## src/rtl/agu_pkg.sv

```systemverilog
// Shared definitions for the AGU issue controller: memory op encodings,
// op-class helpers and the serialisation FSM state type.
package agu_pkg;

  localparam logic [3:0] LD_B   = 4'd0;
  localparam logic [3:0] LD_H   = 4'd1;
  localparam logic [3:0] LD_W   = 4'd2;
  localparam logic [3:0] LD_BU  = 4'd3;
  localparam logic [3:0] LD_HU  = 4'd4;
  localparam logic [3:0] ST_B   = 4'd5;
  localparam logic [3:0] ST_H   = 4'd6;
  localparam logic [3:0] ST_W   = 4'd7;
  localparam logic [3:0] LL     = 4'd8;
  localparam logic [3:0] SC     = 4'd9;
  localparam logic [3:0] PRELD  = 4'd10;
  localparam logic [3:0] CACOP  = 4'd11;
  localparam logic [3:0] INVTLB = 4'd12;
  localparam logic [3:0] DBAR   = 4'd13;

  typedef enum logic [1:0] {
    IDLE        = 2'd0,
    WAIT_CACOP  = 2'd1,
    WAIT_INVTLB = 2'd2,
    WAIT_BAR    = 2'd3
  } agu_state_t;

  // SC allocates a store-buffer entry just like a plain store.
  function automatic logic is_store(input logic [3:0] op);
    return (op == ST_B) || (op == ST_H) || (op == ST_W) || (op == SC);
  endfunction

  function automatic logic is_serial(input logic [3:0] op);
    return (op == CACOP) || (op == INVTLB) || (op == DBAR);
  endfunction

endpackage

```

## src/rtl/agu_issue_ctrl_sb_credit_cnt.sv

```systemverilog
// Store-buffer credit counter: down on a granted store, up on an entry release,
// saturating at DEPTH. The empty flag is registered from the next count.
module sb_credit_cnt #(
  parameter int DEPTH = 8,
  parameter int CW    = $clog2(DEPTH + 1)
) (
  input  logic clk,
  input  logic rst_n,
  input  logic inc,
  input  logic dec,
  output logic full,
  output logic empty
);

  logic [CW-1:0] count;
  logic [CW-1:0] count_nxt;

  assign full = (count == CW'(DEPTH));

  always_comb begin
    count_nxt = count;
    if (dec && !inc && (count != '0)) begin
      count_nxt = count - CW'(1);
    end else if (inc && !dec && !full) begin
      count_nxt = count + CW'(1);
    end
  end

  always_ff @(posedge clk or negedge rst_n) begin
    if (!rst_n) begin
      count <= CW'(DEPTH);
      empty <= 1'b0;
    end else begin
      count <= count_nxt;
      empty <= (count_nxt == '0);
    end
  end

  // A release with every credit already home means the store buffer lost track.
  a_release_at_full: assert property (@(posedge clk) disable iff (!rst_n) !(inc && !dec && full));

endmodule

```

## src/rtl/agu_issue_ctrl.sv

```systemverilog
// AGU issue controller: grants the selected memory op into a one-entry AGU stage,
// tracks store-buffer credits and serialises CACOP/INVTLB/DBAR.
module agu_issue_ctrl
  import agu_pkg::*;
#(
  parameter int SB_DEPTH = 8,
  parameter int ROB_ID_W = 6
) (
  input  logic                clk,
  input  logic                rst_n,
  input  logic                flush,
  input  logic                sel_vld,
  input  logic [3:0]          sel_op,
  input  logic [16:0]         sel_imm,
  input  logic                sel_dest_en,
  input  logic [6:0]          sel_dest,
  input  logic [6:0]          sel_source1,
  input  logic [6:0]          sel_source2,
  input  logic [ROB_ID_W-1:0] sel_ROB_ID,
  output logic                sel_grant,
  input  logic [ROB_ID_W-1:0] rob_head_ID,
  input  logic                sb_release,
  input  logic                serial_done,
  input  logic                lsu_stall,
  output logic                agu_vld,
  output logic [3:0]          agu_op,
  output logic [16:0]         agu_imm,
  output logic                agu_dest_en,
  output logic [6:0]          agu_dest,
  output logic [6:0]          agu_source1,
  output logic [6:0]          agu_source2,
  output logic [ROB_ID_W-1:0] agu_ROB_ID,
  output logic                CACOP_already,
  output logic                INVTLB_already,
  output logic                store_buffer_full,
  output logic                AGU_busy
);

  agu_state_t state;
  agu_state_t state_nxt;
  logic       credits_full;
  logic       class_ok;
  logic       grant_store;

  sb_credit_cnt #(.DEPTH(SB_DEPTH)) u_credit (
    .clk   (clk),
    .rst_n (rst_n),
    .inc   (sb_release),
    .dec   (grant_store),
    .full  (credits_full),
    .empty (store_buffer_full)
  );

  assign AGU_busy = (agu_vld & lsu_stall) | (state != IDLE);

  // Serial ops need a quiet machine: oldest in ROB, store buffer drained, AGU empty.
  always_comb begin
    class_ok = 1'b1;
    if (is_store(sel_op)) begin
      class_ok = !store_buffer_full;
    end else if (is_serial(sel_op)) begin
      class_ok = (sel_ROB_ID == rob_head_ID) && credits_full && !agu_vld;
    end
  end

  assign sel_grant   = sel_vld & ~flush & ~AGU_busy & class_ok;
  assign grant_store = sel_grant & is_store(sel_op);

  always_comb begin
    state_nxt = state;
    case (state)
      IDLE: begin
        if (sel_grant) begin
          if (sel_op == CACOP)       state_nxt = WAIT_CACOP;
          else if (sel_op == INVTLB) state_nxt = WAIT_INVTLB;
          else if (sel_op == DBAR)   state_nxt = WAIT_BAR;
        end
      end
      WAIT_CACOP, WAIT_INVTLB, WAIT_BAR: begin
        if (serial_done) state_nxt = IDLE;
      end
      default: state_nxt = IDLE;
    endcase
  end

  always_ff @(posedge clk or negedge rst_n) begin
    if (!rst_n) begin
      state          <= IDLE;
      CACOP_already  <= 1'b0;
      INVTLB_already <= 1'b0;
    end else begin
      state          <= state_nxt;
      CACOP_already  <= (state_nxt == WAIT_CACOP);
      INVTLB_already <= (state_nxt == WAIT_INVTLB);
    end
  end

  always_ff @(posedge clk or negedge rst_n) begin
    if (!rst_n) begin
      agu_vld     <= 1'b0;
      agu_op      <= '0;
      agu_imm     <= '0;
      agu_dest_en <= 1'b0;
      agu_dest    <= '0;
      agu_source1 <= '0;
      agu_source2 <= '0;
      agu_ROB_ID  <= '0;
    end else if (flush) begin
      agu_vld <= 1'b0;
    end else if (sel_grant) begin
      agu_vld     <= 1'b1;
      agu_op      <= sel_op;
      agu_imm     <= sel_imm;
      agu_dest_en <= sel_dest_en;
      agu_dest    <= sel_dest;
      agu_source1 <= sel_source1;
      agu_source2 <= sel_source2;
      agu_ROB_ID  <= sel_ROB_ID;
    end else if (!(agu_vld && lsu_stall)) begin
      agu_vld <= 1'b0;
    end
  end

endmodule
```

## config.mk

```make
export PLATFORM = ihp-sg13g2
export DESIGN_NAME = agu_issue_ctrl
export DESIGN_NICKNAME = d
export VERILOG_FILES = /design/src/rtl/agu_pkg.sv /design/src/rtl/agu_issue_ctrl_sb_credit_cnt.sv /design/src/rtl/agu_issue_ctrl.sv
export SDC_FILE = /design/constraint.sdc
export NUM_CORES = 1
export LEC_CHECK = 0
export CAP_MARGIN = 20
export CORE_MARGIN = 35
export CORE_UTILIZATION = 40
export DETAILED_ROUTE_END_ITERATION = 10
export DONT_BUFFER_PORTS = 1
export SYNTH_ARGS = -nofsm -noshare
export SYNTH_HDL_FRONTEND = slang
export SYNTH_SLANG_ARGS = --single-unit
```

## constraint.sdc

```tcl
create_clock -name clk -period 1.3 [get_ports clk]
set_clock_uncertainty 0.1 [all_clocks]
set_input_delay 0 -clock clk [delete_from_list [all_inputs] [get_ports clk]]
set_output_delay 0 -clock clk [all_outputs]
set_load 0.02 [all_outputs]
```

# --- Yosys cells after proc, flatten, opt, wreduce, memory -nomap -nowiden ---
# Index checks and enable logic that the tools add are counted.
op_classes:
  n_eq_ne: 15
  n_reduce_logical: 23
  n_addsub: 2
  muxes: 13
  bitwise: 8
ops:
  columns: ["op", "count"]
  rows:
  - ["4-bit == test, second input constant", 5]
  - ["4-bit by 3-bit == test with 1-bit output, second input constant", 3]
  - ["2-bit 2-to-1 mux", 5]
  - ["4-bit 2-to-1 mux", 2]
  - ["1-bit logical AND", 7]
  - ["2-bit == test, second input constant", 3]
  - ["6-bit == test", 1]
  - ["1-bit AND", 5]
  - ["1-bit logical NOT", 5]
  - ["1-bit logical OR", 5]
  - ["1-bit 2-to-1 mux", 5]
  - ["4-bit by 1-bit adder with 4-bit output, second input constant", 1]
  - ["2-bit by 1-bit == test with 1-bit output, second input constant", 2]
  - ["4-bit logical NOT", 1]
  - ["2-bit one-hot mux with 2 select lines", 1]
  - ["4-bit nonzero test", 1]
  - ["4-bit by 1-bit subtractor with 4-bit output, second input constant", 1]
  - ["3-bit != test, second input constant", 1]
  - ["3-bit OR reduction", 1]
  - ["2-bit logical NOT", 1]
  - ["1-bit inverter", 2]
  - ["2-bit AND reduction", 1]
  - ["2-bit nonzero test", 1]
  - ["1-bit OR", 1]
totals:
  wordCells: 74
  out_inout_bits: 55
  register_bits: 59
  in_bits: 62

# --- Logic depth before layout (Yosys ltp) ---
# Gate-level depths: netlist of run 1.
logic_depth:
  ltp_word: 13
  ltp_mapped: 8
  mapped_depth_nobuf: 5

# --- Cells and area by module ---
# Synthesis of run 1 repeated with hierarchy kept, for this count alone.
unflattened:
  cells_unflattened: 199
  hier_area_um2: 4962.2
modules_own_cells:
  columns: ["mod", "seq_area_each_um2", "area_each_um2", "instances", "cells_per_inst"]
  rows:
  - ["agu_issue_ctrl", 2645.4, 4296.5, 1, 156]
  - ["sb_credit_cnt", 244.9, 665.8, 1, 43]

# --- Worst setup path after synthesis of run 1 ---
# Ideal clock, no wire load.
synth_timing:
  kind: "reg2reg"
  start: "reg agu_vld"
  end: "reg agu_ROB_ID[0]"
  t_arrival_ns: 1.051
  path_stages_with_launch: 8
  required_time_ns: 1.078
  synth_period_minus_slack_ns: 1.273
  path_slack_ns: 0.027
  path_cell_list: "dfrbpq_1 -> nor2_1 -> and4_1 -> a221oi_1 -> nand2b_1 -> buf_8 -> buf_16 -> mux2_1"
synth_between:
  elab_chain_len: 6
  elab_cells_between_ends: 10
synth_rtl:
  columns: ["item", "line_no", "rtl"]
  rows:
  - ["start: declaration", "agu_issue_ctrl.sv:25", "output logic agu_vld,"]
  - ["start signal: assignment", "agu_issue_ctrl.sv:100", "agu_vld <= 1'b0;"]
  - ["start signal: assignment", "agu_issue_ctrl.sv:109", "agu_vld <= 1'b0;"]
  - ["start signal: assignment", "agu_issue_ctrl.sv:111", "agu_vld <= 1'b1;"]
  - ["1-bit AND or 1-bit logical NOT (tied branches)", "agu_issue_ctrl.sv:54, agu_issue_ctrl.sv:62", null]
  - ["1-bit OR or 1-bit logical AND (tied branches)", "agu_issue_ctrl.sv:54, agu_issue_ctrl.sv:62", null]
  - ["1-bit inverter or 1-bit 2-to-1 mux (tied branches)", "agu_issue_ctrl.sv:66, agu_issue_ctrl.sv:61", null]
  - ["1-bit AND or 1-bit 2-to-1 mux (tied branches)", "agu_issue_ctrl.sv:66, agu_issue_ctrl.sv:59", null]
  - ["1-bit AND *", "agu_issue_ctrl.sv:66", "assign sel_grant = sel_vld & ~flush & ~AGU_busy & class_ok;"]
  - ["2-bit AND reduction (no source line) *", null, null]
  - ["end signal: assignment", "agu_issue_ctrl.sv:118", "agu_ROB_ID <= sel_ROB_ID;"]
  - ["end: declaration", "agu_issue_ctrl.sv:32", "output logic [ROB_ID_W-1:0] agu_ROB_ID,"]
# Every way passes the cells marked *; elsewhere a longest branch is shown, timed or not.
# A chain may end at the register's enable or synchronous reset.

# --- Worst setup path in the final report of run 1 ---
layout_timing:
  start: "reg u_credit.count[0]"
  end: "reg agu_imm[3]"
layout_between:
  elab_chain_len: 7
layout_rtl:
  columns: ["item", "line_no", "rtl"]
  rows:
  - ["start: declaration", "agu_issue_ctrl_sb_credit_cnt.sv:15", "logic [CW-1:0] count;"]
  - ["start signal: assignment", "agu_issue_ctrl_sb_credit_cnt.sv:31", "count <= CW'(DEPTH);"]
  - ["start signal: assignment", "agu_issue_ctrl_sb_credit_cnt.sv:34", "count <= count_nxt;"]
  - ["4-bit == test", "agu_issue_ctrl_sb_credit_cnt.sv:18", "assign full = (count == CW'(DEPTH));"]
  - ["1-bit logical AND (2 in series)", "agu_issue_ctrl.sv:62", "class_ok = (sel_ROB_ID == rob_head_ID) && credits_full && !agu_vld;"]
  - ["1-bit 2-to-1 mux", "agu_issue_ctrl.sv:61", "end else if (is_serial(sel_op)) begin"]
  - ["1-bit 2-to-1 mux", "agu_issue_ctrl.sv:59", "if (is_store(sel_op)) begin"]
  - ["1-bit AND", "agu_issue_ctrl.sv:66", null]
  - ["2-bit AND reduction (no source line)", null, null]
  - ["end signal: assignment", "agu_issue_ctrl.sv:113", "agu_imm <= sel_imm;"]
  - ["end: declaration", "agu_issue_ctrl.sv:27", "output logic [16:0] agu_imm,"]
# Every way passes these cells.

==> results.md, run 1 <==
- Mapped Cells: 216
- Setup crit end kind: flip-flop
- Initial drt markers: 75
- Chip height: 183 um
- Placed cell count: 231
- Yosys top cell area share: 0.568
- Grt ovf: 0
- DRT Pass-1 Iters: 4
- Final Hold Viols: 0
- Largest net degree at the start of global routing: 60
- DRT antenna net count: 0
- Fin worst setup slack: -0.105 ns
- Synth area leaders: dfrbpq_1 57%, mux2_1 18%, buf_16 4.5%
- Initial Util: 0.413
- Clock-pin slew on the worst setup and hold paths: 0.03 ns
- Worst Tran Pin Value: 0.204 ns
- Avg WL per Cell: 38.7 um
- Synth warn: 1
- Die W: 183 um
- Final setup viols: 50
- CTS tree: done
- CTS HTree Levels: 4
- # Taps: 0
- Data arrival, critical path: 1.51 ns
- Max_slew headroom: 0.919
- Avg Cell Area, Syn: 23.6 sq um
- VDD IR-drop max: 6.94 mV
- CTS Buffer Depth: 2
- Vias in the first global route: 2151
- Hold Path Class: in2reg
- Count of non-filler cells in the finished layout: 326
- Residual DRC: 0
- Fillcell total: 612
- Commonest non-fill, non-tap cell in the layout: dlygate4sd3_1
- Share of layout cells above drive strength 1: 0.144
- Final min period: 1.41 ns
- Status: complete, but fails checks
- Drt via density: 6.10
- Post-DP HPWL: 9.26 mm
- Layout area overhead: 31.9%
- Register area share after synthesis: 0.568
- Vias after detailed routing: 1987
- Worst Path Max Fanout: 8
- Max Slew Vio Count: 0
- CTS root buffer: buf_4
- RSZ-0062 raised after global routing: yes
- Global-route wire length before repair: 17.7 mm
- PortBufs: 0
- Gr usage total: 0.0503
- I/O Pins: 117
- TritonCTS Buffers: 17
- FP Rows: 29
- Final Cycle Share: 1.08
- Violations in the final reports: fanout limit, setup timing
- Required @ worst endpoint: 1.40 ns
- Yosys top cell by area: dfrbpq_1
- Fmax: 712 MHz
- Clock sink total: 59
- Crit start category: flip-flop
- Netlist cell types: 33
- Syn Nets: 278
- #FFs+latches synth: 59
- Cell area after synthesis: 0.00509 sq mm
- WL final: 12.6 mm
- Core ar.: 0.0123 sq mm
- Power per cell area: 879 mW/mm^2
- Final layout net count: 385
- Ant. Diodes: 0
- Number of max-cap violations: 0
- CP Class: reg2reg
- Leakage: 419 nW
- Most frequent cells in the layout: 59 x dlygate4sd3_1, 57 x dfrbpq_1, 50 x mux2_1
- Max-fanout violation count: 2
- Antenna violations before repair: 0
- Fin Setup TNS: -3.38 ns
- Worst-Skew Late Latency: 0.33 ns
- Die Area: 0.0334 sq mm
- Routability cong.: 0.540
[power breakdown]
group          internal, mW  total, mW  switching [mW]
sequential             3.10       3.61           0.509
clock                 0.935       1.45           0.515
combinational         0.521      0.838           0.317
[layer usage]
layer	routed length, um	up-vias	track usage
Metal5	0	-	0
Metal4	65	0	0
Metal3	5880	15	0.0857
Metal2	6660	945	0.119
Metal1	-	1027	-
[synthesized netlist by cell type, drive strengths merged]
master,instances
nand3b,4
and4,2
nand4,2
and2,4
and3,1
a21oi,7
a22oi,2
nand2b,5
a221oi,6
dfrbpq,59
a21o,2
or3,2
inv,10
nor3,3
or2,1
or4,1
xor2,5
nand3,3
xnor2,3
nand2,9
mux2,50
nor2b,6
nor4,2
nor2,11
buf,9
o21ai,7
[critical path: stages, from the launching register on]
cell and delay, ns:
dfrbpq_1 0.18, nor3_2 0.11, and4_1 0.17, a221oi_1 0.10
nand2b_2 0.15, buf_8 0.10, buf_2 0.12, buf_8 0.11
mux2_1 0.14
[sequential cells by signal, indices dropped and copies added, names as in the netlist]
signal / cells
agu_imm: 17
agu_dest: 7
agu_source1: 7
agu_source2: 7
agu_ROB_ID: 6
agu_op: 4
u_credit.count: 4
state: 2
CACOP_already: 1
INVTLB_already: 1
agu_dest_en: 1
agu_vld: 1
u_credit.empty: 1
[cell type report]
class                           instances  area [sq um]  area share
Sequential cell                        59          2890       0.431
Clock buffer                           17           392      0.0584
Clock inverter                          5          27.2     0.00405
Multi-Input combinational cell        138          1860       0.276
Timing Repair Buffer                   97          1480       0.220
Inverter                               10          67.1      0.0100
[repair_timing]
item,in CTS,in global routing
setup endpoints to repair,32,59
setup buffers,13,2
hold endpoints to repair,118,59
pin swaps,4,6
gates resized for setup,18,7
cloned,0,0
hold buffers,59,2
[kinds of logic (layout without fill, tap and decap cells)]
group	count (synthesis)	in the layout	share of synthesized area
buf+inv	19	129	0.0709
mux	50	50	0.178
xor+xnor	8	8	0.0228
flops	59	59	0.568
simple gates	56	56	0.109
compound gates	24	24	0.0513
[worst paths after layout]
kind | cells past startpoint | start | end | slack, ns
worst max-delay path | 8 | u_credit.count[0]$_DFF_PN0_ | agu_imm[3]$_DFFE_PN0P_ | -0.11
worst min register to register | 1 | agu_imm[5]$_DFFE_PN0P_ | agu_imm[5]$_DFFE_PN0P_ | 0.29
worst max register to register | 8 | u_credit.count[0]$_DFF_PN0_ | agu_imm[3]$_DFFE_PN0P_ | -0.11
min in group asynchronous | 2 | rst_n | agu_imm[10]$_DFFE_PN0P_ | 0.26
worst min-delay path | 4 | sel_op[0] | u_credit.empty$_DFF_PN0_ | 0.007
max in group asynchronous | 2 | rst_n | CACOP_already$_DFF_PN0_ | 0.80
[per-stage QoR]
| stage | utilization | area, sq um | total power [mW] | hold slack, ns | setup WS, ns |
|---|---|---|---|---|---|
| after global routing | 0.545 | 6710 | 6.16 | 0.0267 | -0.186 |
| after detailed placement | 0.408 | 5020 | 4.28 | -0.00324 | -0.0212 |
| after CTS | 0.537 | 6620 | 5.92 | -0.300 | -0.142 |
| final | 0.545 | 6710 | 5.90 | 0.00748 | -0.105 |
| after floorplan | - | 5090 | 4.05 | -0.0186 | 0.0267 |
| after global placement | 0.408 | 5020 | 4.27 | -0.0104 | -0.000929 |
No activity file was read; power rests on OpenSTA's default activity.
==> run 2: changes to the inputs <==
- CORE_ASPECT_RATIO: default -> 0.6
- CORE_UTILIZATION: 40 -> 30
==> run 2 against run 1 <==
The run ends with hold timing, fanout limit, setup timing unresolved. Sequential share of layout area fell by 2.7 points. Register-to-register slack better by 0.06 ns. Combinational power increased by 3.6%. Die area up 22%. Sequential cell count is the same. Largest power group unchanged. Highest routed layer unchanged.
==> results.md, run 2 (synthesized netlist as in run 1, its figures left out) <==
- Final Hold Viols: 3 (+3)
- TritonCTS Buffers: 17 (unchanged)
- Post-DP HPWL: 9.93 mm (+7.3%)
- Power per cell area: 983 mW/mm^2 (+12%)
- Seq pwr share: 0.515 (-0.097)
- Commonest non-fill, non-tap cell in the layout: dfrbpq_1
- VDD IR-drop max: 6.88 mV (-0.83%)
- Internal power: 5.50 mW (+21%)
- WL final: 13.7 mm (+8.3%)
- WHS: -0.0102 ns (-0.0177 ns)
- Number of max-cap violations: 0 (unchanged)
- Clock share of power: 0.361 (+0.115)
- Power, Total: 7.03 mW (+19%)
- DRT Pass-1 Iters: 4 (unchanged)
- Final Cycle Share: 1.04 (-0.0435)
- Max reg flops: 17 (unchanged)
- Worst Path Max Fanout: 2 (-6)
- Clock-pin slew on the worst setup and hold paths: 0.03 ns (about the same)
- Setup crit end kind: output port
- PortBufs: 0 (unchanged)
- CTS HTree Levels: 4 (unchanged)
- Final setup viols: 49 (-2.0%)
- Cell area after layout: 0.00716 sq mm (+6.6%)
- Top reg by flops: agu_imm
- Vias in the first global route: 2203 (+2.4%)
- Initial drt markers: 88 (+17%)
- Fillcell total: 864 (+41%)
- Fmax: 742 MHz (+4.2%)
- FP Rows: 25 (-14%)
- RSZ-0062 raised after global routing: yes
- Die W: 238 um (+30%)
- Grt ovf: 0 (unchanged)
- Required @ worst endpoint: 1.20 ns (-0.20 ns)
- Sw power: 1.54 mW (+15%)
- Fin util: 0.451 (-0.0944)
- DRT antenna net count: 0 (unchanged)
- # Taps: 0 (unchanged)
- Max-fanout violation count: 2 (unchanged)
- Max stage delay on crit path: 0.18 ns (about the same)
- Placed Instance Area: 0.00504 sq mm (+0.36%)
- CTS Buffer Depth: 2 (unchanged)
- Max Slew Vio Count: 0 (unchanged)
- Crit start category: flip-flop
- Crit-path most repeated cell: buf_16
- Drt via density: 6.19 (+1.5%)
- CTS tree: done
- Worst-Skew Late Latency: 0.28 ns (-0.05 ns)
- Clock sink total: 59 (unchanged)
- Vias after detailed routing: 1999 (+0.60%)
- Gate power share: 0.123 (-0.019)
- Routability cong.: 0.571 (+5.8%)
- Residual DRC: 0 (unchanged)
- Hold Path Class: in2reg
- CTS root buffer: buf_8
- Ant. Diodes: 0 (unchanged)
- Share of layout cells above drive strength 1: 0.139 (-0.00485)
- Fin worst setup slack: -0.0485 ns (+0.0565 ns)
- Initial Util: 0.321 (-0.0928)
- Status: complete, but fails checks
- Switching share of power: 0.219 (-0.00845)
- Most frequent cells in the layout: 58 x dfrbpq_1, 56 x dlygate4sd3_1, 50 x mux2_1
- Max_slew headroom: 0.916 (-0.00245)
- Layout area overhead: 40.6%
- Largest net degree at the start of global routing: 60 (unchanged)
- CP Class: reg2out
- Leakage: 625 nW (+49%)
- Worst Tran Pin Value: 0.210 ns (+0.00614 ns)
- Worst-path cell chain: nor3_2 > and4_1 > a221oi_1 > nand2b_2 > buf_8 > buf_16 > inv_8 > buf_16
- Global-route wire length before repair: 19.0 mm (+7.2%)
- Final layout net count: 382 (-0.78%)
- Avg WL per Cell: 42.3 um (+9.3%)
- I/O Pins: 117 (unchanged)
- Slowest stage cell on the critical path: dfrbpq_1
- Die Area: 0.0407 sq mm (+22%)
- Violations in the final reports: hold timing, fanout limit, setup timing
- Core ar.: 0.0159 sq mm (+29%)
- Data arrival, critical path: 1.25 ns (-0.26 ns)
- Gr usage total: 0.0442 (-0.00608)
- Final min period: 1.35 ns (-0.0565 ns)
- Chip height: 171 um (-6.5%)
- Antenna violations before repair: 0 (unchanged)
[run 2: cell types whose count changed in the layout (fill, tap and decap cells not counted), moves of 2 or more]
cell / previous run / this run
dlygate4sd3_1: 59 / 56
buf_16: 2 / 23
buf_8: 24 / 6
buf_4: 3 / 1
[run 2: final cells by class]
type / instances / area, sq um / share of cell area
repair buffers: 94 / 1570 / 0.219
inverters: 10 / 67.1 / 0.00938
clock inverters: 5 / 27.2 / 0.00380
clock buffers: 17 / 749 / 0.105
flip-flops and latches: 59 / 2890 / 0.404
multi-input cells: 138 / 1850 / 0.259
[run 2: power groups by stage]
stage	combinational [mW]	sequential [mW]	clock (mW)
final	0.868	3.63	2.54
after global routing	0.939	3.69	2.66
after CTS	0.800	3.65	2.58
after detailed placement	0.636	3.66	0
after global placement	0.606	3.67	0
after floorplan	0.525	3.53	0
[run 2: final timing paths]
check	slack, ns	from	cells past startpoint	end
worst max-delay path	-0.05	u_credit.count[0]$_DFF_PN0_	8	sel_grant
worst min-delay path	-0.01	sel_op[3]	5	agu_op[3]$_DFFE_PN0P_
worst max register to register	-0.05	u_credit.count[0]$_DFF_PN0_	8	agu_imm[1]$_DFFE_PN0P_
worst min register to register	0.29	agu_dest_en$_DFFE_PN0P_	1	agu_dest_en$_DFFE_PN0P_
max in group asynchronous	0.75	rst_n	2	agu_op[2]$_DFFE_PN0P_
min in group asynchronous	0.30	rst_n	2	agu_imm[2]$_DFFE_PN0P_
[run 2: metrics by stage]
step | setup WS [ns] | hold WS, ns | setup TNS [ns] | cells
2_1_floorplan | 0.0267 | -0.0186 | 0 | 216
3_3_place_gp | 0.0161 | -0.00939 | 0 | 232
3_5_place_dp | -0.0331 | -0.00743 | -0.511 | 232
4_1_cts | -0.0735 | -0.268 | -2.01 | 320
5_1_grt | -0.137 | 0.000720 | -5.20 | 323
6_report | -0.0485 | -0.0102 | -1.52 | 323
[run 2: layer usage]
| metal | vias to the layer above | wire (um) | GRT usage |
|---|---|---|---|
| Metal5 | - | 0 | 0 |
| Metal4 | 0 | 62 | 0 |
| Metal3 | 19 | 6950 | 0.0814 |
| Metal2 | 955 | 6640 | 0.0970 |
| Metal1 | 1025 | - | - |
[run 2: timing repair]
item / in CTS / in global routing
resized for setup: 21 / 14
hold buffers: 56 / 3
setup buffers: 10 / 3
setup endpoints to repair: 30 / 57
pin swaps: 4 / 5
hold endpoints to repair: 118 / 63
[run 2: critical path, delay by kind of cell (launching register included)]
family / cells / cell delay, ns
simple gates: 3 / 0.43
buf+inv: 4 / 0.25
flops: 1 / 0.18
compound gates: 1 / 0.10
==> run 3: changes to the inputs <==
--- a/config.mk
+++ b/config.mk
@@ -13,2 +13,3 @@
 export DONT_BUFFER_PORTS = 1
+export REMOVE_ABC_BUFFERS = 1
 export SYNTH_ARGS = -nofsm -noshare
==> constraint.sdc (replaced) <==
create_clock -name clk -period 1.3 [get_ports clk]
set_clock_uncertainty 0.1 [all_clocks]
set_input_delay 0.26 -clock clk [delete_from_list [all_inputs] [get_ports clk]]
set_output_delay 0.26 -clock clk [all_outputs]
set_load 0.02 [all_outputs]
==> run 3 against run 2 <==
The run still ends with hold timing, fanout limit, setup timing unresolved. Clock power is essentially flat. Via count fell by 0.90%. Count of clock-buffer cells in the layout stayed put. Final area fell by 1.2%. Non-clock buffer count up 6. Sequential cell count is the same. Worst hold slack worse by 0.010 ns. Die area is the same. Largest power group unchanged. Highest routed layer unchanged.
==> results.md, run 3 (synthesized netlist as in run 1, its figures left out) <==
- Vias after detailed routing: 1981 (-0.90%)
- TritonCTS Buffers: 17 (unchanged)
- Largest net degree at the start of global routing: 53 (-12%)
- Final setup viols: 50 (+2.0%)
- Commonest non-fill, non-tap cell in the layout: dfrbpq_1
- Antenna violations before repair: 0 (unchanged)
- RSZ-0062 raised after global routing: yes
- Fin Setup TNS: -6.38 ns (-4.86 ns)
- Max reg flops: 17 (unchanged)
- Pre-CTS setup slack: -0.250 ns (-0.217 ns)
- Max_slew headroom: 0.901 (-0.0158)
- Hold Path Class: in2async
- Drt via density: 6.02 (-2.7%)
- CTS root buffer: buf_8
- DRT antenna net count: 0 (unchanged)
- Layout area overhead: 39.0%
- Clock-pin slew on the worst setup and hold paths: 0.03 ns (about the same)
- Final Cycle Share: 1.18 (+0.138)
- DRT Pass-1 Iters: 4 (unchanged)
- Violations in the final reports: hold timing, fanout limit, setup timing
- CP Class: reg2out
- Worst Tran Pin Value: 0.249 ns (+0.0397 ns)
- Top reg by flops: agu_imm
- Final Hold Viols: 42 (+39)
- Avg WL per Cell: 41.9 um (-0.82%)
- Initial drt markers: 61 (-31%)
- CTS Buffer Depth: 2 (unchanged)
- FP Rows: 25 (unchanged)
- WL Metal2: 7.08 mm (+6.6%)
- Die W: 238 um (unchanged)
- I/O Pins: 117 (unchanged)
- Routability cong.: 0.570 (-0.16%)
- Ant. Diodes: 0 (unchanged)
- Leakage: 624 nW (-0.11%)
- Number of max-cap violations: 0 (unchanged)
- Core ar.: 0.0159 sq mm (unchanged)
- Fmax: 655 MHz (-12%)
- Power per cell area: 992 mW/mm^2 (+0.89%)
- Status: complete, but fails checks
- WL final: 13.8 mm (+1.0%)
- Max Slew Vio Count: 0 (unchanged)
- Vias in the first global route: 2219 (+0.73%)
- Worst Path Max Fanout: 2 (unchanged)
- Global-route wire length before repair: 18.9 mm (-0.30%)
- Final min period: 1.53 ns (+0.179 ns)
- Max-fanout violation count: 2 (unchanged)
- Initial Util: 0.321 (unchanged)
- Setup crit end kind: output port
- Post-DP HPWL: 10.2 mm (+2.5%)
- Metal4 routed WL: 100 um (+61%)
- CTS tree: done
- # Taps: 0 (unchanged)
- Chip height: 171 um (unchanged)
- Crit start category: flip-flop
- Clock sink total: 59 (unchanged)
- Worst-Skew Late Latency: 0.29 ns (about the same)
- WHS: -0.0203 ns (-0.0101 ns)
- Required @ worst endpoint: 0.94 ns (-0.26 ns)
- Wire length on Metal3: 6.61 mm (-4.9%)
- Gr usage total: 0.0447 (+0.000468)
- Fin worst setup slack: -0.228 ns (-0.179 ns)
- Worst R2R Setup Slack: -0.21 ns (-0.16 ns)
- CTS HTree Levels: 4 (unchanged)
- VDD IR-drop max: 6.28 mV (-8.8%)
- Die Area: 0.0407 sq mm (unchanged)
- Final layout net count: 388 (+1.6%)
- Residual DRC: 0 (unchanged)
- Most frequent cells in the layout: 55 x dfrbpq_1, 51 x dlygate4sd3_1, 50 x mux2_1
- Share of layout cells above drive strength 1: 0.149 (+0.00962)
- Grt ovf: 0 (unchanged)
- Data arrival, critical path: 1.17 ns (-0.08 ns)
- PortBufs: 0 (unchanged)
## run 3: critical path, stage by stage, from the launching register on
cell and delay, ns:
dfrbpq_2 0.18, nor3_2 0.11, and4_1 0.19, a221oi_1 0.10, nand2b_2 0.16, buf_8 0.10
inv_8 0.03
## run 3: through the flow
step / hold slack (ns) / area [sq um] / total power, mW / instances / utilization
2_1_floorplan: 0.220 / 4780 / 4.01 / 207 / -
3_3_place_gp: 0.272 / 5170 / 4.31 / 244 / 0.326
3_5_place_dp: 0.275 / 5170 / 4.33 / 244 / 0.326
4_1_cts: 0.000865 / 6990 / 7.06 / 325 / 0.440
5_1_grt: 0.00477 / 7070 / 7.29 / 329 / 0.446
6_report: -0.0203 / 7070 / 7.01 / 329 / 0.446
## run 3: repair_timing
action / 4_1_cts / 5_1_grt
pin swaps: 3 / 7
hold buffers: 50 / 1
resized for setup: 26 / 12
setup buffers: 14 / 7
endpoints found under the setup margin: 48 / 56
endpoints found under the hold margin: 57 / 9
## run 3: final cells by class
class / count / area (sq um)
fillers: 876 / 8800
repair buffers: 100 / 1480
clock inverters: 5 / 27.2
flip-flops and latches: 59 / 2900
inverters: 10 / 67.1
multi-input cells: 138 / 1850
clock buffers: 17 / 749
## run 3: path summary, 6_finish.rpt
path,startpoint,to,cells after the start
max,u_credit.count[0]$_DFF_PN0_,sel_grant,6
min,rst_n,agu_imm[16]$_DFFE_PN0P_,0
max reg2reg,u_credit.count[0]$_DFF_PN0_,agu_dest[6]$_DFFE_PN0P_,10
min reg2reg,agu_ROB_ID[3]$_DFFE_PN0P_,agu_ROB_ID[3]$_DFFE_PN0P_,1
max in group asynchronous,rst_n,agu_imm[12]$_DFFE_PN0P_,1
min in group clk,serial_done,state[1]$_DFF_PN0_,2
## run 3: power breakdown
| part | internal [mW] | switching [mW] |
|---|---|---|
| sequential | 3.11 | 0.514 |
| clock | 1.85 | 0.694 |
| combinational | 0.535 | 0.311 |
| total | 5.50 | 1.52 |
## run 3: layer usage
metal | share of wire | global-route usage
Metal5 | 0 | 0
Metal4 | 0.0073 | 0
Metal3 | 0.48 | 0.0793
Metal2 | 0.51 | 0.102
